[src/rtl/commit_ctrl_pkg.sv]
// Shared definitions for the commit stage: datapath widths, ROB head type
// encodings and commit FSM state encodings.
package commit_ctrl_pkg;

    localparam int REG_IDX_LN = 5;
    localparam int ROB_IDX_LN = 4;
    localparam int WORD       = 32;

    typedef enum logic [1:0] {
        HT_REG    = 2'd0,
        HT_STORE  = 2'd1,
        HT_BRANCH = 2'd2,
        HT_NOP    = 2'd3
    } head_type_e;

    typedef enum logic [1:0] {
        S_IDLE    = 2'd0,
        S_ST_WAIT = 2'd1,
        S_FLUSH   = 2'd2
    } state_e;

    // Register writeback happens for REG results and for link-writing branches
    // (JAL/JALR); x0 is never written.
    function automatic logic writes_rd(head_type_e t, logic [REG_IDX_LN-1:0] rd);
        return ((t == HT_REG) || (t == HT_BRANCH)) && (rd != '0);
    endfunction

endpackage

[src/rtl/commit_ctrl.sv]
// In-order commit controller: retires the ROB head, writes the regfile,
// hands stores to the LSU, and triggers rollback/flush on branch mispredicts.
module commit_ctrl
    import commit_ctrl_pkg::*;
(
    input  logic                  clk,
    input  logic                  rst,
    input  logic                  rdy,

    input  logic                  head_vld,
    input  logic                  head_done,
    input  logic [1:0]            head_type,
    input  logic [REG_IDX_LN-1:0] head_rd,
    input  logic [WORD-1:0]       head_val,
    input  logic [ROB_IDX_LN-1:0] head_idx,
    input  logic                  head_mispred,
    input  logic [WORD-1:0]       head_target,

    output logic                  rob_pop,
    output logic                  rob_wr_ena,
    output logic [REG_IDX_LN-1:0] rob_wr_rd,
    output logic [WORD-1:0]       rob_wr_val,
    output logic [ROB_IDX_LN-1:0] rob_wr_idx,
    output logic                  reg_rb,

    output logic                  st_req,
    input  logic                  st_ack,

    output logic                  flush,
    output logic [WORD-1:0]       flush_pc,
    output logic [WORD-1:0]       commit_cnt
);

    state_e     state;
    state_e     state_nxt;
    head_type_e htype;
    logic       commitable;

    always_comb begin
        // NOTE: every output of this block gets a default first, so no path
        // through the case below can leave one unassigned and infer a latch.
        htype      = head_type_e'(head_type);
        commitable = (state == S_IDLE) && rdy && head_vld && head_done;
        state_nxt  = state;
        rob_pop    = 1'b0;
        rob_wr_ena = 1'b0;
        rob_wr_rd  = '0;
        rob_wr_val = '0;
        rob_wr_idx = '0;
        reg_rb     = 1'b0;
        flush      = 1'b0;
        flush_pc   = '0;

        // Reset outranks everything, including a commitable head or an ack.
        if (!rst) begin
            case (state)
                S_IDLE: begin
                    if (commitable) begin
                        if (htype == HT_STORE) begin
                            state_nxt = S_ST_WAIT;
                        end else begin
                            rob_pop    = 1'b1;
                            rob_wr_ena = writes_rd(htype, head_rd);
                            rob_wr_rd  = head_rd;
                            rob_wr_val = head_val;
                            rob_wr_idx = head_idx;
                            // Mispredict only means something on a branch.
                            if ((htype == HT_BRANCH) && head_mispred) begin
                                reg_rb    = 1'b1;
                                flush     = 1'b1;
                                flush_pc  = head_target;
                                state_nxt = S_FLUSH;
                            end
                        end
                    end
                end

                S_ST_WAIT: begin
                    if (rdy && st_ack) begin
                        rob_pop    = 1'b1;
                        rob_wr_rd  = head_rd;
                        rob_wr_val = head_val;
                        rob_wr_idx = head_idx;
                        state_nxt  = S_IDLE;
                    end
                end

                S_FLUSH: begin
                    // One quiet cycle while the ROB and RS clear themselves.
                    if (rdy) begin
                        state_nxt = S_IDLE;
                    end
                end

                default: begin
                    state_nxt = S_IDLE;
                end
            endcase
        end
    end

    always_ff @(posedge clk) begin
        // NOTE: state is written with non-blocking assignments so every
        // register here samples the pre-edge values, independent of order.
        if (rst) begin
            state      <= S_IDLE;
            st_req     <= 1'b0;
            commit_cnt <= '0;
        end else begin
            state  <= state_nxt;
            // st_req is high exactly for the cycles spent in ST_WAIT.
            st_req <= (state_nxt == S_ST_WAIT);
            if (rob_pop) begin
                commit_cnt <= commit_cnt + 32'd1;
            end
        end
    end

endmodule
[config.mk]
export PLATFORM = asap7
export DESIGN_NAME = commit_ctrl
export DESIGN_NICKNAME = d
export VERILOG_FILES = /design/src/rtl/commit_ctrl_pkg.sv /design/src/rtl/commit_ctrl.sv
export SDC_FILE = /design/constraint.sdc
export NUM_CORES = 1
export LEC_CHECK = 0
export BUFFER_PORTS_ARGS = -buffer_cell BUFx4_ASAP7_75t_R
export CORE_MARGIN = 0.75
export CORE_UTILIZATION = 32
export CORNER = WC
export DETAILED_ROUTE_END_ITERATION = 16
export PLACE_DENSITY = 0.72
export SETUP_SLACK_MARGIN = 50.0
export SLEW_MARGIN = 20
export SYNTH_ARGS = -nofsm -noshare
export SYNTH_HDL_FRONTEND = slang
export SYNTH_SLANG_ARGS = --single-unit
[constraint.sdc]
# times in ps, capacitances in fF
create_clock -name clk -period 640 [get_ports clk]
set_input_delay 128 -clock clk [delete_from_list [all_inputs] [get_ports clk]]
set_output_delay 128 -clock clk [all_outputs]
set_load 0.5 [all_outputs]
==> key figures, run 1 <==
Synth
  – Yosys reg bits: 35
  – Avg Cell Area, Syn: 0.1084 µm²
  – Distinct cells, synth: 27
  – Seq/Total Area, Yosys: 28.18%
  – Synthesis warning total: 1
  – Mapped Area: 36.22 µm²
  – Syn Nets: 416
  – Cells after synthesis: 334

Setup path
  – Worst path max stage delay: 103 ps
  – Critical path endpoint category: primary output
  – Max FO, Critical Path: 34
  – Worst EP required: 512 ps
  – R2R depth: 5
  – CP most frequent cell: AND2x2
  – Reg2Reg Capture Point: commit_cnt[28]
  – Arrival time worst endpoint: 448 ps
  – Worst R2R Start: commit_cnt[2]
  – Setup CP Type: reg2out
  – Crit path max-delay family: simple AND/OR/NAND/NOR gates
  – Startpoint types: register
  – Slowest cell on crit path: DFFHQNx1
  – Internal reg-to-reg setup slack: 165 ps
  – Worst path bufs/invs: 2
  – Crit-path cells: AND5x2, AND2x2, AND4x1, BUFx10, AND2x2, BUFx4

Run status
  – Outcome: completed

Global routing
  – Total gr overflow: 0
  – Vias in the first global route: 3555
  – Total GRT Usage: 9.165%
  – First-pass GRT wire length: 1773 µm
  – Largest net degree at the start of global routing: 35

Routing
  – Detailed Route WL: 1150 µm
  – Routed Antenna Nets: 0
  – Initial DRC Count: 72
  – Via total after detailed routing: 3749
  – DRC viols: 0
  – Vias per inst: 6.176
  – DR pass1 iterations: 3
  – Avg WL per Cell: 1.895 µm

Cells and area
  – Post-Layout Cell Count: 607
  – Layout cell share with drive strength beyond 1: 62.57%
  – Post-route design area: 59.15 µm²
  – Most frequent cells in the layout: BUFx4, AND2x2, INVx1
  – Most common cell after layout, fill and taps aside: BUFx4
  – Layout area overhead: 63.32%
  – Final Util: 53.07%
  – Layout Nets: 610
  – Antenna cells: 0

CTS
  – Clock transition at path regs: 53 ps
  – Cts bufs inserted: 5
  – H-tree Lvls: 2
  – CTS tree: done
  – Clock Latency Late Sink: 78 ps
  – Clock tree buffer depth: 2
  – Clock Sinks: 35
  – Root buf cell: BUFx2
  – CTS Hold Buffers Added: 0

Pwr
  – Pwr/cell area: 1705 nW/µm²
  – Pleak: 1.159 µW
  – Share of power burned in registers: 50.5%
  – Comb pwr share: 19.4%
  – Clock power share: 30.1%
  – Maximum vdd drop: 0.8378 mV
  – Sw Ratio: 22.07%
  – Sw power: 22.26 µW
  – Internal: 77.45 µW

Timing
  – Final hold viol count: 0
  – Max Fclk: 1737 MHz
  – Minimum clock period: 575.6 ps
  – Final sum of negative setup slack: 0 ps
  – RSZ-0062 raised after global routing: false
  – Final setup violation count: 0
  – Slew HR: 53.20%
  – Layout Skew: 8.931 ps
  – Worst slew pin tran: 149.8 ps
  – Slew Limit Fails: 0
  – Tcrit/Tclk final: 89.94%

Run
  – Max_cap viols: 0

Hold path
  – Worst Hold End: commit_cnt[11]
  – HP Start: commit_cnt[11]
  – Min-Delay Path Class: reg2reg
  – Hold Crit Depth: 1

Die
  – Core area: 111.5 µm²
  – Initial core utilization: 32.50%
  – Chip height: 12.14 µm
  – Die W: 12.14 µm
  – Cell Rows: 39
  – Die area: 147.3 µm²
  – Io pins: 192

Place
  – Gpl congestion: 0.5312
  – Port bufs: 191
  – Dpl hpwl: 948.2 µm
  – Placed insts: 592
  – Cell Area, Placed: 57.24 µm²
==> routing by layer <==
layer | global-route usage [%] | wire [µm] | up-vias
M7 | 0 | 0 | -
M6 | 0 | 0 | 0
M5 | 2.758 | 54 | 0
M4 | 3.576 | 137 | 76
M3 | 17.94 | 511 | 273
M2 | 20.49 | 446 | 1896
M1 | - | - | 1504
==> kinds of logic (layout without fill, tap and decap cells) <==
| kind of cell | Yosys count | in the layout | synth area share (%) |
|---|---|---|---|
| simple gates | 182 | 182 | 46.38 |
| buf+inv | 64 | 259 | 9.581 |
| compound gates | 48 | 48 | 13.65 |
| flops | 35 | 35 | 28.18 |
| xor+xnor | 5 | 5 | 2.214 |
==> layout make-up <==
type	count	area, µm²
Fill cell	625	52.30
Multi-Input combinational cell	235	22.89
Timing Repair Buffer	205	21.00
Sequential cell	35	10.21
Tap cell	78	2.274
Inverter	46	2.070
Clock buffer	8	0.7144
==> state kept, by name, indices dropped and copies added, names as in the netlist <==
register,count
state,2
commit_cnt,32
st_req,1
==> cells in the mapped netlist <==
cell type / count / share of area (%)
AO33x2: 1 / 0.40
OR3x1: 16 / 3.9
AND5x1: 9 / 2.9
OA21x2: 9 / 2.5
NOR2x2: 1 / 0.40
BUFx3: 3 / 0.72
BUFx2: 13 / 2.6
AO21x2: 2 / 0.56
NAND2x1: 4 / 0.97
OAI21x1: 5 / 1.6
AO21x1: 18 / 4.3
BUFx4: 1 / 0.28
BUFx6f: 1 / 0.40
XNOR2x2: 5 / 2.2
INVx1: 46 / 5.6
OR5x1: 3 / 0.97
OR4x1: 19 / 5.4
OR4x2: 3 / 0.97
AND4x1: 5 / 1.4
AND2x2: 82 / 20
OR2x4: 1 / 0.32
NOR2x1: 19 / 4.6
OR2x2: 4 / 0.97
OA211x2: 6 / 1.9
AND3x1: 16 / 3.9
DFFHQNx1: 35 / 28
AOI21x1: 7 / 2.3
==> how the worst max path moves through the flow <==
| stage | startpoint | end | slack, ps | cells past startpoint |
|---|---|---|---|---|
| floorplan | head_done | rob_wr_idx[0] | 71 | 7 |
| global placement | rdy | rob_wr_val[4] | 43 | 8 |
| detailed placement | rdy | rob_wr_val[25] | 31 | 8 |
| CTS | state[0] | flush_pc[23] | 55 | 6 |
| global route | state[0] | flush_pc[28] | 50 | 6 |
| finish | state[0] | flush_pc[9] | 64 | 6 |
==> power groups by stage <==
stage / combinational (µW) / sequential (µW) / clock (µW)
floorplan: 5.16 / 53.1 / 0
global route: 20.3 / 50.9 / 32.2
detailed placement: 19.0 / 53.2 / 0
CTS: 19.6 / 50.9 / 30.8
finish: 19.6 / 50.9 / 30.4
global placement: 18.9 / 53.2 / 0
==> repair_timing <==
item | CTS | global route
pin swaps | 1 | 2
setup endpoints to repair | 71 | 72
setup buffers | 4 | 3
resized for setup | 5 | 3
==> worst register-to-register path, delay by kind of cell (launching register included) <==
kind | cells | stage delay (ps)
and+or+nand+nor | 4 | 327
DFF | 1 | 107
AOI/OAI and AO/OA | 1 | 39
==> per-stage QoR <==
step           hold WS, ps  power [µW]  setup WS [ps]
2_1_floorplan        82.36       58.31          70.67
3_3_place_gp         85.82       72.07          42.52
3_5_place_dp         86.86       72.15          30.90
4_1_cts              86.47       101.3          54.87
5_1_grt              90.82       103.5          50.10
6_report             87.20       100.9          64.39
Note: power is estimated with default switching activity, not from simulation.
==> inputs of run 2 (changes only) <==
Settings changed: CORE_UTILIZATION 32 to 44, PLACE_DENSITY 0.72 to 0.9.
==> run 2 against run 1 <==
  * Hold slack improved by 0.92 ps
  * Total power decreased by 0.78%
  * Fmax about the same
  * Global-route usage increased by 3.6 points
  * Cell count decreased by 2.5%
  * Non-clock buffer count decreased by 3
  * Sequential power about the same
  * Register-to-register slack about the same
  * Critical endpoint is now flush_pc[13]
  * Die area decreased by 24%
==> key figures, run 2 (synthesis results as in run 1) <==
Place
  – Dpl hpwl: 994.4 µm
  – Gpl congestion: 0.5897
  – Port bufs: 191
  – Placed insts: 579

Setup path
  – Worst R2R Start: state[1]
  – R2R depth: 8
  – CP most frequent cell: AND2x2
  – Startpoint types: register
  – Crit-path cells: AND5x2, AND2x2, AND4x1, BUFx10, AND2x2, BUFx4
  – Worst setup path start: state[1]
  – Max FO, Critical Path: 34
  – Worst path max stage delay: 92 ps
  – Setup CP Type: reg2out
  – Internal reg-to-reg setup slack: 166 ps
  – Critical path endpoint category: primary output
  – WP depth: 6
  – Worst EP required: 512 ps
  – Arrival time worst endpoint: 447 ps
  – Crit path max-delay family: simple AND/OR/NAND/NOR gates
  – Worst path bufs/invs: 2
  – Slowest cell on crit path: DFFHQNx1

Run status
  – Outcome: completed

CTS
  – Clock Latency Late Sink: 76 ps
  – Root buf cell: BUFx2
  – Clock tree buffer depth: 2
  – CTS Hold Buffers Added: 0
  – H-tree Lvls: 2
  – CTS tree: done
  – Clock Sinks: 35
  – Cts bufs inserted: 5
  – Clock transition at path regs: 45 ps

Pwr
  – Maximum vdd drop: 0.8135 mV
  – Pwr/cell area: 1714 nW/µm²
  – Power, Total: 100.1 µW
  – Pleak: 1.142 µW

Die
  – Die W: 10.57 µm
  – Initial core utilization: 45.07%
  – Io pins: 192
  – Die area: 111.8 µm²
  – Core area: 80.35 µm²
  – Chip height: 10.57 µm
  – Cell Rows: 33

Global routing
  – Total gr overflow: 0
  – Largest net degree at the start of global routing: 44
  – Total GRT Usage: 12.76%
  – First-pass GRT wire length: 1806 µm
  – Vias in the first global route: 3604

Routing
  – DR pass1 iterations: 3
  – M4 Routed Length: 166 µm
  – Via total after detailed routing: 3795
  – Routed Antenna Nets: 0
  – Avg WL per Cell: 2.002 µm
  – Initial DRC Count: 100
  – Vias per inst: 6.410
  – DRC viols: 0
  – Wire length on M3: 576 µm
  – Detailed Route WL: 1185 µm
  – M2 wire length: 374 µm

Timing
  – Worst slew pin tran: 147.5 ps
  – Slew HR: 53.92%
  – Slew Limit Fails: 0
  – Hold slack: 88.12 ps
  – Final hold viol count: 0
  – Minimum clock period: 575.1 ps
  – Final sum of negative setup slack: 0 ps
  – Final setup violation count: 0
  – RSZ-0062 raised after global routing: true
  – Max Fclk: 1739 MHz
  – Layout Skew: 7.262 ps
  – Tcrit/Tclk final: 89.86%

Hold path
  – HP Start: commit_cnt[11]
  – Hold Crit Depth: 1
  – Min-Delay Path Class: reg2reg

Cells and area
  – Largest register by flop count: commit_cnt
  – Layout Nets: 607
  – Most common cell after layout, fill and taps aside: BUFx4
  – Layout cell share with drive strength beyond 1: 62.17%
  – Layout area overhead: 61.23%
  – Max reg flops: 32
  – Fillers: 419
  – Antenna cells: 0
  – Post-Layout Cell Count: 592
  – Most frequent cells in the layout: BUFx4, AND2x2, INVx1
  – Registers with the most flip-flops: commit_cnt: 32 flops, state: 2 flops, st_req: 1 flops

Run
  – Max_cap viols: 0
-- run 2: final timing paths --
| path | end |
|---|---|
| worst min register to register | commit_cnt[11] |
| worst min-delay path | commit_cnt[11] |
| worst max register to register | commit_cnt[15] |
| worst max-delay path | flush_pc[13] |
-- run 2: timing repair --
| action | in CTS | in global routing |
|---|---|---|
| cloned | 0 | 0 |
| setup buffers | 4 | 1 |
| pin swaps | 0 | 3 |
| endpoints found under the setup margin | 76 | 73 |
| gates resized for setup | 4 | 2 |
-- run 2: report_power, final --
part	internal [µW]	switching (µW)
Combinational	12.8	5.56
Sequential	50.7	0.0934
Clock	13.7	16.1
-- run 2: layout make-up --
class                   count  area (µm²)  share of cell area, %
multi-input cells         235       22.89                  39.20
repair buffers            202       20.63                  35.33
flip-flops and latches     35       10.21                  17.48
inverters                  46       2.027                  3.471
well taps                  66       1.925                  3.296
clock buffers               8      0.7144                  1.223
-- run 2: routing by layer --
metal  vias up  global-route usage [%]  part of all wire, %
M5           0                   3.995                  5.7
M1        1498                       -                    -
M4          96                   5.885                   14
M2        1882                   24.92                   32
M3         319                   27.06                   49
M7           -                       0                    0
M6           0                       0                    0
-- run 2: metrics by stage --
| stage | instance area, µm² | worst slack [ps] | util [%] |
|---|---|---|---|
| 6_report | 58.39 | 64.90 | 72.67 |
| 5_1_grt | 58.39 | 44.97 | 72.67 |
| 4_1_cts | 58.20 | 54.78 | 72.44 |
| 3_5_place_dp | 56.75 | 45.31 | 70.62 |
| 3_3_place_gp | 56.75 | 49.24 | 70.62 |
| 2_1_floorplan | 36.22 | 70.67 | - |
